### src/rtl/alu_op_sequencer.sv
// Request/response sequencer in front of a combinational ALU; MUL/DIV get a longer execute window.
// Optional op counter enabled by defining ALU_SEQ_STATS_EN.
module alu_op_sequencer #(
    parameter int WIDTH      = 128,
    parameter int MULDIV_LAT = 4
) (
    input  logic             clk,
    input  logic             rst,
    input  logic             in_valid,
    output logic             in_ready,
    input  logic [3:0]       in_opcode,
    input  logic [WIDTH-1:0] in_a,
    input  logic [WIDTH-1:0] in_b,
    input  logic [4:0]       in_shift,
    output logic [3:0]       alu_opcode,
    output logic [WIDTH-1:0] alu_input1,
    output logic [WIDTH-1:0] alu_input2,
    output logic [4:0]       alu_shiftValue,
    input  logic [WIDTH-1:0] alu_result,
    input  logic             alu_carry,
    input  logic             alu_zero,
    input  logic             alu_sign,
    output logic             out_valid,
    input  logic             out_ready,
    output logic [WIDTH-1:0] out_result,
    output logic             out_carry,
    output logic             out_zero,
    output logic             out_sign,
    output logic             out_illegal,
    output logic             out_divzero,
`ifdef ALU_SEQ_STATS_EN
    output logic [31:0]      op_count,
`endif
    output logic             busy
);

    // state | meaning
    // IDLE  | waiting for a request, in_ready high
    // EXEC  | ALU operands held, counter running down to the capture cycle
    // DONE  | response held until out_ready; a new request may be taken here
    typedef enum logic [1:0] {IDLE, EXEC, DONE} state_t;

    localparam logic [3:0] OP_MUL      = 4'd2;
    localparam logic [3:0] OP_DIV      = 4'd6;
    localparam logic [3:0] LOAD_MULDIV = 4'(MULDIV_LAT - 1);

    state_t     state;
    logic [3:0] cnt;
    logic       accept;

    always_comb begin
        in_ready = 1'b0;
        case (state)
            IDLE:    in_ready = 1'b1;
            DONE:    in_ready = out_ready;
            default: in_ready = 1'b0;
        endcase
    end

    assign accept = in_valid & in_ready;
    assign busy   = (state != IDLE);

    always_ff @(posedge clk) begin
        if (rst) begin
            state          <= IDLE;
            cnt            <= '0;
            alu_opcode     <= '0;
            alu_input1     <= '0;
            alu_input2     <= '0;
            alu_shiftValue <= '0;
            out_valid      <= 1'b0;
            out_result     <= '0;
            out_carry      <= 1'b0;
            out_zero       <= 1'b0;
            out_sign       <= 1'b0;
            out_illegal    <= 1'b0;
            out_divzero    <= 1'b0;
        end else begin
            case (state)
                EXEC: begin
                    if (cnt != 4'd0) begin
                        cnt <= cnt - 4'd1;
                    end else begin
                        out_result  <= alu_result;
                        out_carry   <= alu_carry;
                        out_zero    <= alu_zero;
                        out_sign    <= alu_sign;
                        out_illegal <= (alu_opcode >= 4'd12);
                        out_divzero <= (alu_opcode == OP_DIV) && (alu_input2 == '0);
                        out_valid   <= 1'b1;
                        state       <= DONE;
                    end
                end
                DONE: begin
                    if (out_ready) begin
                        out_valid <= 1'b0;
                        state     <= IDLE;
                    end
                end
                default: ;
            endcase
            // Acceptance overrides the DONE->IDLE move so back-to-back ops skip the idle cycle.
            if (accept) begin
                alu_opcode     <= in_opcode;
                alu_input1     <= in_a;
                alu_input2     <= in_b;
                alu_shiftValue <= in_shift;
                cnt            <= (in_opcode == OP_MUL || in_opcode == OP_DIV) ? LOAD_MULDIV : 4'd0;
                state          <= EXEC;
            end
        end
    end

`ifdef ALU_SEQ_STATS_EN
    always_ff @(posedge clk) begin
        if (rst)
            op_count <= '0;
        else if (out_valid && out_ready)
            op_count <= op_count + 32'd1;
    end
`endif

endmodule

### config.mk
export PLATFORM = ihp-sg13g2
export DESIGN_NAME = alu_op_sequencer
export DESIGN_NICKNAME = d
export VERILOG_FILES = /design/src/rtl/alu_op_sequencer.sv
export SDC_FILE = /design/constraint.sdc
export NUM_CORES = 1
export LEC_CHECK = 0
export BUFFER_PORTS_ARGS = -buffer_cell sg13g2_buf_2
export CAP_MARGIN = 30
export CORE_UTILIZATION = 49
export DETAILED_ROUTE_END_ITERATION = 7
export PLACE_DENSITY = 0.82
export SYNTH_ARGS = -nofsm -noshare
export SYNTH_HDL_FRONTEND = slang
export SYNTH_SLANG_ARGS = --single-unit
### constraint.sdc
create_clock -name clk -period 1.6 [get_ports clk]
set_input_delay 0.16 -clock clk [delete_from_list [all_inputs] [get_ports clk]]
set_output_delay 0.16 -clock clk [all_outputs]
set_load 0.01 [all_outputs]
* Yosys cells after proc, flatten, opt, wreduce, memory -nomap -nowiden
Cells that the tools add are included.
** Word-level totals
- Register bits after elaboration :: 405
- Latch bits :: 0
- Memory bits (writable) :: 0
- Bits in read-only memories :: 0
- Input port bits :: 400
- Memories :: 0
** Cells by class
- Add/subtract/negate cells :: 1
- Multipliers :: 0
- Div/mod/pow operators :: 0
- $lt $le $gt $ge :: 1
- Eq/ne operators :: 9
- Shift operators :: 0
- Muxes and demuxes :: 12
- Bitwise operators :: 2
- Reductions and logical operators :: 15
** Operators with widths (number)
- 128-bit zero test :: 1
- 4-bit 2-to-1 mux :: 3
- 4-bit by 3-bit equality test with 1-bit output, second input constant :: 2
- 2-bit nonzero test :: 4
- 2-bit 2-to-1 mux :: 3
- 3-bit != test, second input constant :: 2
- 3-bit AND reduction :: 2
- 4-bit by 2-bit equality test with 1-bit output, second input constant :: 1
- 4-bit greater-or-equal comparator, second input constant :: 1
- 2-bit != test, second input constant :: 2
- 1-bit one-hot mux with 2 select lines :: 2
- 2-bit one-hot mux with 2 select lines :: 1
- 2-bit AND reduction :: 2
- 4-bit nonzero test :: 1
- 4-bit by 1-bit subtractor with 4-bit output, second input constant :: 1
- 1-bit 2-to-1 mux :: 3
- 3-bit nonzero test :: 1
- 2-bit by 1-bit equality test with 1-bit output, second input constant :: 1
- 2-bit equality test, second input constant :: 1
- 2-bit zero test :: 1
- 2-bit OR reduction :: 1
- 1-bit bitwise AND :: 1
- 1-bit logical AND :: 1
- 1-bit logical OR :: 1
- 1-bit inverter :: 1

* Logic depth before layout (Yosys ltp)
Gate-level depths: netlist of run 1.
- Depth in word-level cells :: 5
- Gate-level depth with buffers :: 9
- Gate-level depth less buffers :: 5

* Worst setup path before layout of run 1
OpenSTA, ideal clock, no wires.
- Path kind :: flip-flop to flip-flop
- From :: register cnt[1]
- To :: register out_divzero
- Library setup time :: 0.128 ns
- Arrival time :: 1.007 ns
- Path slack :: 0.465 ns
- Cell stages (with the launch flop) :: 9
- Cell sequence :: dfrbpq_1 -> buf_8 -> or4_1 -> buf_4 -> nor2_2 -> buf_8 -> nand4_1 -> or4_1 -> o21ai_1
** Between the ends
- Cells in the longest elaborated chain, start to end :: 3
** RTL lines
- from (decl) :: line 48 : logic [3:0] cnt;
- from (signal assigned) :: line 82 : cnt <= cnt - 4'd1;
- from (signal assigned) :: line 108 : cnt <= (in_opcode == OP_MUL || in_opcode == OP_DIV) ? LOAD_MULDIV : 4'd0;
- 4-bit nonzero test :: line 81 : if (cnt != 4'd0) begin
- 1-bit inverter (no source line)
- 2-bit AND reduction (no source line)
- to (signal assigned) :: line 89 : out_divzero <= (alu_opcode == OP_DIV) && (alu_input2 == '0);
- to (decl) :: line 30 : output logic out_divzero,
No other way between the ends.
A chain may end at the register's enable or synchronous reset.

* Worst setup path after layout of run 1
- From :: register state[1]
- To :: register alu_input2[48]
** Between the ends
- Cells in the longest elaborated chain, start to end :: 3
- Elaborated cells on any way between the ends :: 4
- Classes of those cells :: eq/ne (1); mux (1); bitwise (1); reduce/logical (1)
** RTL lines
- from (decl) :: line 47 : state_t state;
- from (signal assigned) :: line 65 : state <= IDLE;
- from (signal assigned) :: line 91 : state <= DONE;
- from (signal assigned) :: line 97 : state <= IDLE;
- 2-bit equality test or 2-bit zero test (tied branches) :: line 53 : case (state)
- 1-bit one-hot mux with 2 select lines (*) :: line 53
- 1-bit bitwise AND (*) :: line 60 : assign accept = in_valid & in_ready;
- to (signal assigned) :: line 106 : alu_input2 <= in_b;
- to (decl) :: line 17 : output logic [WIDTH-1:0] alu_input2,
Every way passes the cells marked *; elsewhere a longest branch is shown, timed or not.

==> results.sh, run 1 <==
export IMPL_finalCritPeriodShare=0.953
export IMPL_fmax_mhz=656
export IMPL_nWellTaps=0
export IMPL_ios=801
export IMPL_num_fill_cells=2167
export IMPL_synth_warnings=1
export IMPL_clk_pin_slew_ns=0.03
export IMPL_drv_slew=0
export IMPL_status="completed"
export IMPL_layout_setup_ws_ns=0.0750
export IMPL_routed_wl_um=130000
export IMPL_die_w_um=290
export IMPL_critPathMaxFanout=8
export IMPL_multi_input_area_um2=10200
export IMPL_ys_ff_latch=405
export IMPL_ir_drop_mv=11.4
export IMPL_final_util=0.788
export IMPL_drcViolationCount=0
export IMPL_netlist_area_um2=31800
export IMPL_max_cap_violations=0
export IMPL_r2r_slack_ns=0.07
export IMPL_grt_pass1_wl_um=178000
export IMPL_cp_end_kind="register"
export IMPL_cts_tree="built"
export IMPL_synth_flop_cell="dfrbpq_1"
export IMPL_antennaDiodeCount=0
export IMPL_seqCellArea_um2=19800
export IMPL_drtIter0Drc=2587
export IMPL_io_buffers=800
export IMPL_ys_seq_area_frac=0.624
export IMPL_pwr_share_clk=0.322
export IMPL_hpwl_um=80600
export IMPL_routabilityCongestion=0.650
export IMPL_avgSynthCellArea_um2=17.5
export IMPL_pwr_share_comb=0.125
export IMPL_drt_pass1_iterations=7
export IMPL_p_int_uw=21500
export IMPL_synth_cells=1821
export IMPL_ctsRootBufferMaster="buf_8"
export IMPL_power_leakage_uw=1.37
export IMPL_start_kind="register"
export IMPL_finClkSkew_ns=0.0110
export IMPL_cts_sinks=405
export IMPL_slew_headroom=0.868
export IMPL_clock_latency_ns=0.34
export IMPL_dpl_worst_slack_ns=-0.115
export IMPL_cp_required_ns=1.80
export IMPL_fin_crit_ns=1.53
export IMPL_overflow=0
export IMPL_vias=21938
export IMPL_postRouteAntennaNets=0
export IMPL_power_density_nw_per_um2=529
export IMPL_die_height_um=290
export IMPL_initial_core_util=0.493
export IMPL_placed_area_um2=42000
export IMPL_hp_class="input pin to register"
export IMPL_row_count=67
export IMPL_hold_viol=0
export IMPL_track_usage=0.189
export IMPL_drv_fanout=0
export IMPL_die_area_um2=83900
export IMPL_fin_nets=3936
export IMPL_postLayoutCellArea_um2=50800
export IMPL_yosysUniqueCellTypes=26
export IMPL_finalSetupViolCount=0
export IMPL_switching_share=0.198
export IMPL_timing_hold_ws_ns=0.0183
export IMPL_htreeDepth=3
export IMPL_wl_per_cell_um=36.7
export IMPL_critical_path_class="register to register"
export IMPL_numCtsBuffers=60
export IMPL_p_seq_frac=0.553
export IMPL_grt_max_degree=9
export IMPL_p_sw_uw=5310
export IMPL_grt_pass1_vias=20648
export IMPL_cp_arrival_ns=1.72
export IMPL_worstMarginPinSlew_ns=0.331
export IMPL_drive_gt1_frac=0.255
export IMPL_grt_antenna_before_repair=0
export IMPL_via_per_inst=6.20
export IMPL_power_total_uw=26900
export IMPL_area_growth_syn_to_layout_pct=59.6
export IMPL_coreArea_um2=64400
export IMPL_clock_path_buffers=3
## area by class of cell
| type | instances | area share |
|---|---|---|
| inverters | 2 | 0.000214 |
| tie cells | 405 | 0.0579 |
| clock buffers | 66 | 0.0547 |
| multi-input cells | 1274 | 0.201 |
| repair buffers | 1388 | 0.295 |
| flip-flops and latches | 405 | 0.391 |
## sequential cells by signal, indices dropped and copies added, names as in the netlist, 2 cells and up
| signal | flops |
|---|---|
| cnt | 4 |
| alu_opcode | 4 |
| out_result | 128 |
| alu_input2 | 128 |
| state | 2 |
| alu_input1 | 128 |
| alu_shiftValue | 5 |
## cells in the mapped netlist, types with 2 or more instances
cell	instances	area share
nand2_1	799	0.18
dfrbpq_1	405	0.62
a21oi_1	404	0.12
buf_1	48	0.011
buf_2	37	0.011
nor4_1	33	0.011
buf_8	29	0.022
buf_4	25	0.011
nand4_1	7	0.0024
nor3_1	5	0.0014
o21ai_1	5	0.0014
nand2b_1	3	0.00086
nor2_1	3	0.00068
or2_1	3	0.00086
inv_1	2	0.00034
nand3_1	2	0.00057
or4_1	2	0.00091
## power groups by stage
| stage | registers [µW] | logic (µW) | clock network (µW) |
|---|---|---|---|
| floorplan | 15000 | 1150 | 0 |
| global placement | 14900 | 2410 | 0 |
| detailed placement | 14900 | 2470 | 0 |
| CTS | 14800 | 3030 | 8470 |
| global route | 14900 | 3550 | 8930 |
| finish | 14900 | 3360 | 8640 |
## final timing paths
| check | from | to | cells past startpoint |
|---|---|---|---|
| worst max-delay path | state[1]$_SDFFE_PP0P_ | alu_input2[48]$_SDFFE_PP0P_ | 10 |
| worst min-delay path | in_b[87] | alu_input2[87]$_SDFFE_PP0P_ | 3 |
| worst max register to register | state[1]$_SDFFE_PP0P_ | alu_input2[48]$_SDFFE_PP0P_ | 10 |
| worst min register to register | out_illegal$_SDFFE_PP0P_ | out_illegal$_SDFFE_PP0P_ | 2 |
## cells in the final DEF, fill, tap and decap left out, types with 3 or more instances in the layout
master,instances
or2_1,3
buf_1,192
nand4_1,7
buf_16,56
buf_8,16
nand2b_1,3
a21oi_1,404
tiehi,405
nor2_1,3
buf_2,824
buf_4,4
nand2_1,798
nor3_1,5
dlygate4sd3_1,362
nor4_1,33
o21ai_1,5
dfrbpq_1,405
## routing by layer
metal,GRT usage,wire length [µm]
Metal5,0.00269,960
Metal2,0.478,60500
Metal3,0.267,51800
Metal4,0.0321,16800
## through the flow
| stage | setup TNS [ns] | instances |
|---|---|---|
| floorplan | 0 | 2225 |
| global placement | 0 | 3109 |
| detailed placement | -1.34 | 3110 |
| CTS | 0 | 3533 |
| global route | -0.0618 | 3540 |
| finish | 0 | 3540 |
## kinds of logic after synthesis
family	count (synthesis)	synth area share
compound gates	411	0.117
buf+inv	141	0.0548
other cells	1	0.000228
flops	405	0.624
simple gates	863	0.204
## critical path, stage by stage, from the launching register on
cell	delay [ns]
dfrbpq_1	0.22
nand2b_1	0.08
nor2b_2	0.13
and2_1	0.14
buf_8	0.10
buf_4	0.14
buf_8	0.11
buf_1	0.10
buf_1	0.15
nand2_1	0.10
a21oi_1	0.12
## what timing repair did
action	4_1_cts	5_1_grt
gates resized for setup	1	5
endpoints found under the hold margin	358	5
pin swaps	0	1
setup buffers	0	2
setup endpoints to repair	32	55
hold buffers	357	5
Note: power is estimated with default switching activity, not from simulation.
==> run 2: changes to the inputs <==
HOLD_SLACK_MARGIN = 0.08   (was not set)
PLACE_DENSITY = not set   (was 0.82)
PLACE_DENSITY_LB_ADDON = 0.2   (was not set)
==> run 2 against run 1 <==
Non-clock buffer count up 42. Global-route usage decreased by 0.77 points. Cell area is 1.5% higher. Flip-flop and latch count stayed put. Critical endpoint is now out_result[29]$_SDFFE_PP0P_. Largest cell class unchanged.
==> results.sh, run 2 (synthesis results as in run 1) <==
export IMPL_fmax_mhz=660
export IMPL_power_density_nw_per_um2=519
export IMPL_ios=801
export IMPL_hold_viol=0
export IMPL_hp_class="input pin to register"
export IMPL_die_height_um=290
export IMPL_ctsRootBufferMaster="buf_8"
export IMPL_drive_gt1_frac=0.256
export IMPL_initial_core_util=0.493
export IMPL_worstMarginPinSlew_ns=0.431
export IMPL_grt_pass1_wl_um=171000
export IMPL_fin_nets=3978
export IMPL_status="completed"
export IMPL_io_buffers=800
export IMPL_grt_antenna_before_repair=0
export IMPL_cp_required_ns=1.80
export IMPL_cts_sinks=405
export IMPL_power_leakage_uw=1.33
export IMPL_antennaDiodeCount=0
export IMPL_die_area_um2=83900
export IMPL_start_kind="input pin"
export IMPL_wl_per_cell_um=33.6
export IMPL_clk_pin_slew_ns=0.03
export IMPL_power_total_uw=26800
export IMPL_coreArea_um2=64400
export IMPL_fin_crit_ns=1.52
export IMPL_via_per_inst=5.89
export IMPL_ir_drop_mv=9.60
export IMPL_grt_max_degree=9
export IMPL_track_usage=0.181
export IMPL_num_fill_cells=2179
export IMPL_slew_headroom=0.828
export IMPL_drtIter0Drc=2084
export IMPL_cp_end_kind="register"
export IMPL_finalCritPeriodShare=0.947
export IMPL_cts_tree="built"
export IMPL_postLayoutCellArea_um2=51500
export IMPL_reg2reg_from="cnt[3]$_SDFFE_PP0P_"
export IMPL_die_w_um=290
export IMPL_htreeDepth=3
export IMPL_placed_area_um2=42200
export IMPL_critical_path_class="input pin to register"
export IMPL_routabilityCongestion=0.632
export IMPL_drv_slew=0
export IMPL_multi_input_area_um2=10200
export IMPL_critPathMaxFanout=8
export IMPL_numCtsBuffers=60
export IMPL_overflow=0
export IMPL_clock_path_buffers=3
export IMPL_nWellTaps=0
export IMPL_timing_hold_ws_ns=0.215
export IMPL_startpoint="rst"
export IMPL_hp_start="in_valid"
export IMPL_rsz0062_at_grt="false"
export IMPL_finClkSkew_ns=0.0119
export IMPL_routed_wl_um=120000
export IMPL_postRouteAntennaNets=0
export IMPL_vias=21113
export IMPL_finalSetupViolCount=0
export IMPL_drcViolationCount=0
export IMPL_postCtsSetupRepairBufs=0
export IMPL_area_growth_syn_to_layout_pct=62.0
export IMPL_grt_pass1_vias=20285
export IMPL_layout_commonest_cell="buf_2"
export IMPL_final_cell_mix="829 x buf_2, 798 x nand2_1, 405 x dfrbpq_1, 405 x tiehi, 404 x a21oi_1"
export IMPL_max_cap_violations=0
export IMPL_cp_arrival_ns=1.72
export IMPL_drt_pass1_iterations=5
export IMPL_seqCellArea_um2=19800
export IMPL_reg_top3="alu_input1 (128), alu_input2 (128), out_result (128)"
export IMPL_fin_setup_tns_ns=0
export IMPL_clock_latency_ns=0.34
export IMPL_drv_fanout=0
export IMPL_hpwl_um=78600
export IMPL_row_count=67
## run 2: changes by cell type in the layout (fill, tap and decap cells not counted), sizes merged
cell | previous run | this run
dlygate4sd3 | 362 | 398
buf | 1092 | 1097
dlygate4sd2 | 0 | 1
## run 2: per-stage QoR
step           utilization  cells  setup WS [ns]
2_1_floorplan            -   2225          0.465
3_5_place_dp         0.655   3117          0.195
5_1_grt              0.800   3582         0.0319
4_1_cts              0.799   3582         0.0193
3_3_place_gp         0.655   3117          0.233
6_report             0.800   3582         0.0844
## run 2: repair_timing
item                                    4_1_cts  5_1_grt
gates resized for setup                       0        6
hold endpoints to repair                    398        0
endpoints found under the setup margin        0        2
hold buffers                                399        0
## run 2: final cells by class
cell class              count  share of cell area
clock buffers              66              0.0539
inverters                   2            0.000211
multi-input cells        1274               0.198
flip-flops and latches    405               0.385
tie cells                 405              0.0571
repair buffers           1430               0.305
## run 2: power breakdown
| part | internal [µW] | switching [µW] | total (µW) |
|---|---|---|---|
| logic | 1580 | 1790 | 3370 |
| registers | 14500 | 299 | 14800 |
| clock network | 5510 | 3050 | 8550 |
| total | 21600 | 5130 | 26800 |
## run 2: critical path, cell delays in order
cell and delay (ns):
dlygate4sd3_1 0.36, buf_2 0.16, buf_2 0.19, buf_2 0.17
buf_1 0.17, buf_1 0.18, buf_1 0.21, a21oi_1 0.11
## run 2: worst paths after layout
path	depth (start not counted)	endpoint	slack [ns]
hold / removal	4	state[0]$_SDFFE_PP0P_	0.22
hold reg to reg	2	alu_input1[120]$_SDFFE_PP0P_	0.29
setup reg to reg	7	out_result[112]$_SDFFE_PP0P_	0.09
setup / recovery	8	out_result[29]$_SDFFE_PP0P_	0.08
## run 2: layer usage
layer / up-vias / part of all wire / wire length, µm / global-route usage
Metal3: 1439 / 0.41 / 48900 / 0.258
Metal1: 9424 / - / - / -
Metal4: 35 / 0.10 / 12300 / 0.0292
Metal2: 10215 / 0.49 / 58600 / 0.460
Metal5: - / 0.0035 / 420 / 0.000734
==> run 3: changes to the inputs <==
CELL_PAD_IN_SITES_DETAIL_PLACEMENT = 1   (was not set)
CELL_PAD_IN_SITES_GLOBAL_PLACEMENT = 2   (was not set)
CORE_UTILIZATION = 31   (was 49)
GPL_TIMING_DRIVEN = 0   (was not set)
==> run 3 against run 2 <==
Clock power grew 7.4%. Power is 3.0% higher. Global-route usage fell by 5.5 points. Largest power group unchanged. Critical path type is now register to register. Combinational power grew 6%. Worst setup slack better by 0.00079 ns.
==> results.sh, run 3 (synthesis results as in run 1) <==
export IMPL_status="completed"
export IMPL_start_kind="register"
export IMPL_rsz0062_at_grt="true"
export IMPL_drtIter0Drc=779
export IMPL_p_int_uw=22200
export IMPL_hpwl_um=97500
export IMPL_worst_path_buf_inv=0
export IMPL_fin_crit_ns=1.51
export IMPL_die_area_um2=126000
export IMPL_p_seq_frac=0.537
export IMPL_power_total_uw=27500
export IMPL_grt_antenna_before_repair=0
export IMPL_metal3_length_um=65600
export IMPL_crit_path_max_incr_delay_ns=0.39
export IMPL_fmax_mhz=660
export IMPL_grt_pass1_vias=20454
export IMPL_track_usage=0.125
export IMPL_die_w_um=355
export IMPL_hold_viol=0
export IMPL_num_fill_cells=6825
export IMPL_wl_per_cell_um=34.6
export IMPL_pwr_share_comb=0.129
export IMPL_vias=18364
export IMPL_cts_tree="built"
export IMPL_reg_top3="alu_input1 (128), alu_input2 (128), out_result (128)"
export IMPL_power_leakage_uw=3.12
export IMPL_routabilityCongestion=0.619
export IMPL_crit_chain="nor4_2 -> nand4_1 -> nor4_2 -> nand4_1 -> o21ai_1"
export IMPL_area_growth_syn_to_layout_pct=65.6
export IMPL_drive_gt1_frac=0.281
export IMPL_coreArea_um2=102000
export IMPL_ctsRootBufferMaster="buf_16"
export IMPL_critical_path_class="register to register"
export IMPL_multi_input_area_um2=10300
export IMPL_drt_pass1_iterations=4
export IMPL_htreeDepth=3
export IMPL_overflow=0
export IMPL_drcViolationCount=0
export IMPL_top_layer="Metal5"
export IMPL_layout_commonest_cell="buf_2"
export IMPL_metal2_length_um=58300
export IMPL_pwr_share_clk=0.333
export IMPL_routed_wl_um=125000
export IMPL_clock_path_buffers=3
export IMPL_finalSetupViolCount=0
export IMPL_drv_slew=0
export IMPL_antennaDiodeCount=0
export IMPL_io_buffers=799
export IMPL_switching_share=0.193
export IMPL_crit_family="simple AND/OR/NAND/NOR gates"
export IMPL_grt_pass1_wl_um=175000
export IMPL_worstMarginPinSlew_ns=0.445
export IMPL_ir_drop_mv=31.2
export IMPL_clock_latency_ns=0.30
export IMPL_cts_sinks=405
export IMPL_cp_end_kind="register"
export IMPL_finClkSkew_ns=0.00571
export IMPL_critPathMaxFanout=3
export IMPL_slew_headroom=0.822
export IMPL_fin_nets=4016
export IMPL_seqCellArea_um2=19900
export IMPL_grt_max_degree=9
export IMPL_p_sw_uw=5320
export IMPL_cpMaxStageDelayCell="nand4_1"
export IMPL_power_density_nw_per_um2=523
export IMPL_row_count=84
export IMPL_route_metal4_wl_um=1190
export IMPL_postRouteAntennaNets=0
export IMPL_numCtsBuffers=60
export IMPL_cp_arrival_ns=1.66
export IMPL_drv_fanout=0
export IMPL_via_per_inst=5.07
export IMPL_finalCritPeriodShare=0.947
export IMPL_die_height_um=355
export IMPL_final_util=0.519
export IMPL_nWellTaps=0
export IMPL_timing_hold_ws_ns=0.141
export IMPL_max_cap_violations=0
export IMPL_cp_required_ns=1.75
export IMPL_initial_core_util=0.313
export IMPL_hp_class="input pin to register"
export IMPL_ios=801
export IMPL_clk_pin_slew_ns=0.03
export IMPL_final_cell_mix="865 x buf_2, 798 x nand2_1, 405 x tiehi, 402 x a21oi_1"
==> run 3: cell count changes in the layout (fill, tap and decap cells not counted), moves of 2 or more <==
cell	previous run	this run
a21oi_2	0	2
buf_16	56	65
buf_8	22	32
buf_2	829	865
buf_4	5	34
nor4_2	0	7
a21oi_1	404	402
nor4_1	33	26
dfrbpq_1	405	397
dfrbpq_2	0	8
buf_1	185	141
==> run 3: power groups by stage <==
stage	Sequential, µW	Clock (µW)	Combinational [µW]
6_report	14800	9180	3560
5_1_grt	14900	9620	3860
4_1_cts	14800	9250	3480
3_5_place_dp	14900	0	2810
3_3_place_gp	14900	0	2630
2_1_floorplan	15000	0	1150
==> run 3: final cells by class <==
class / count / area share
Buffer: 139 / 0.0330
Clock buffer: 66 / 0.0564
Inverter: 2 / 0.000207
Multi-Input combinational cell: 1274 / 0.196
Sequential cell: 405 / 0.377
Tie cell: 405 / 0.0558
Timing Repair Buffer: 1329 / 0.282
==> run 3: worst paths after layout <==
path | start | endpoint | slack [ns] | depth (start not counted)
setup / recovery | alu_input2[74]$_SDFFE_PP0P_ | out_divzero$_SDFFE_PP0P_ | 0.09 | 5
hold / removal | out_ready | out_valid$_SDFFE_PP0P_ | 0.14 | 4
setup reg to reg | alu_input2[74]$_SDFFE_PP0P_ | out_divzero$_SDFFE_PP0P_ | 0.09 | 5
hold reg to reg | alu_input1[48]$_SDFFE_PP0P_ | alu_input1[48]$_SDFFE_PP0P_ | 0.29 | 2
==> run 3: layer usage <==
metal   global-route usage  vias to the layer above
Metal3               0.235                      183
Metal4             0.00124                        2
Metal5                   0                        -
Metal2               0.267                     8678
Metal1                   -                     9501
==> run 3: worst register-to-register path, stage delays in order, from the launching register on <==
cell	delay, ns
dfrbpq_1	0.21
nor4_2	0.17
nand4_1	0.23
nor4_2	0.21
nand4_1	0.39
o21ai_1	0.16
==> run 3: stage by stage <==
stage / cell area [µm²] / cells / worst slack [ns] / setup TNS, ns
2_1_floorplan: 34700 / 2225 / 0.465 / 0
3_3_place_gp: 42000 / 3024 / -0.129 / -0.129
3_5_place_dp: 42900 / 3154 / -0.315 / -48.14
4_1_cts: 52500 / 3617 / 0.00557 / 0
5_1_grt: 52700 / 3620 / -0.0701 / -0.0701
6_report: 52700 / 3620 / 0.0852 / 0
==> run 3: what timing repair did <==
action                                  4_1_cts  5_1_grt
pin swaps                                     3        9
endpoints found under the setup margin      259      238
hold buffers                                397        0
endpoints found under the hold margin       397        0
gates resized for setup                      26       45
setup buffers                                 0        3
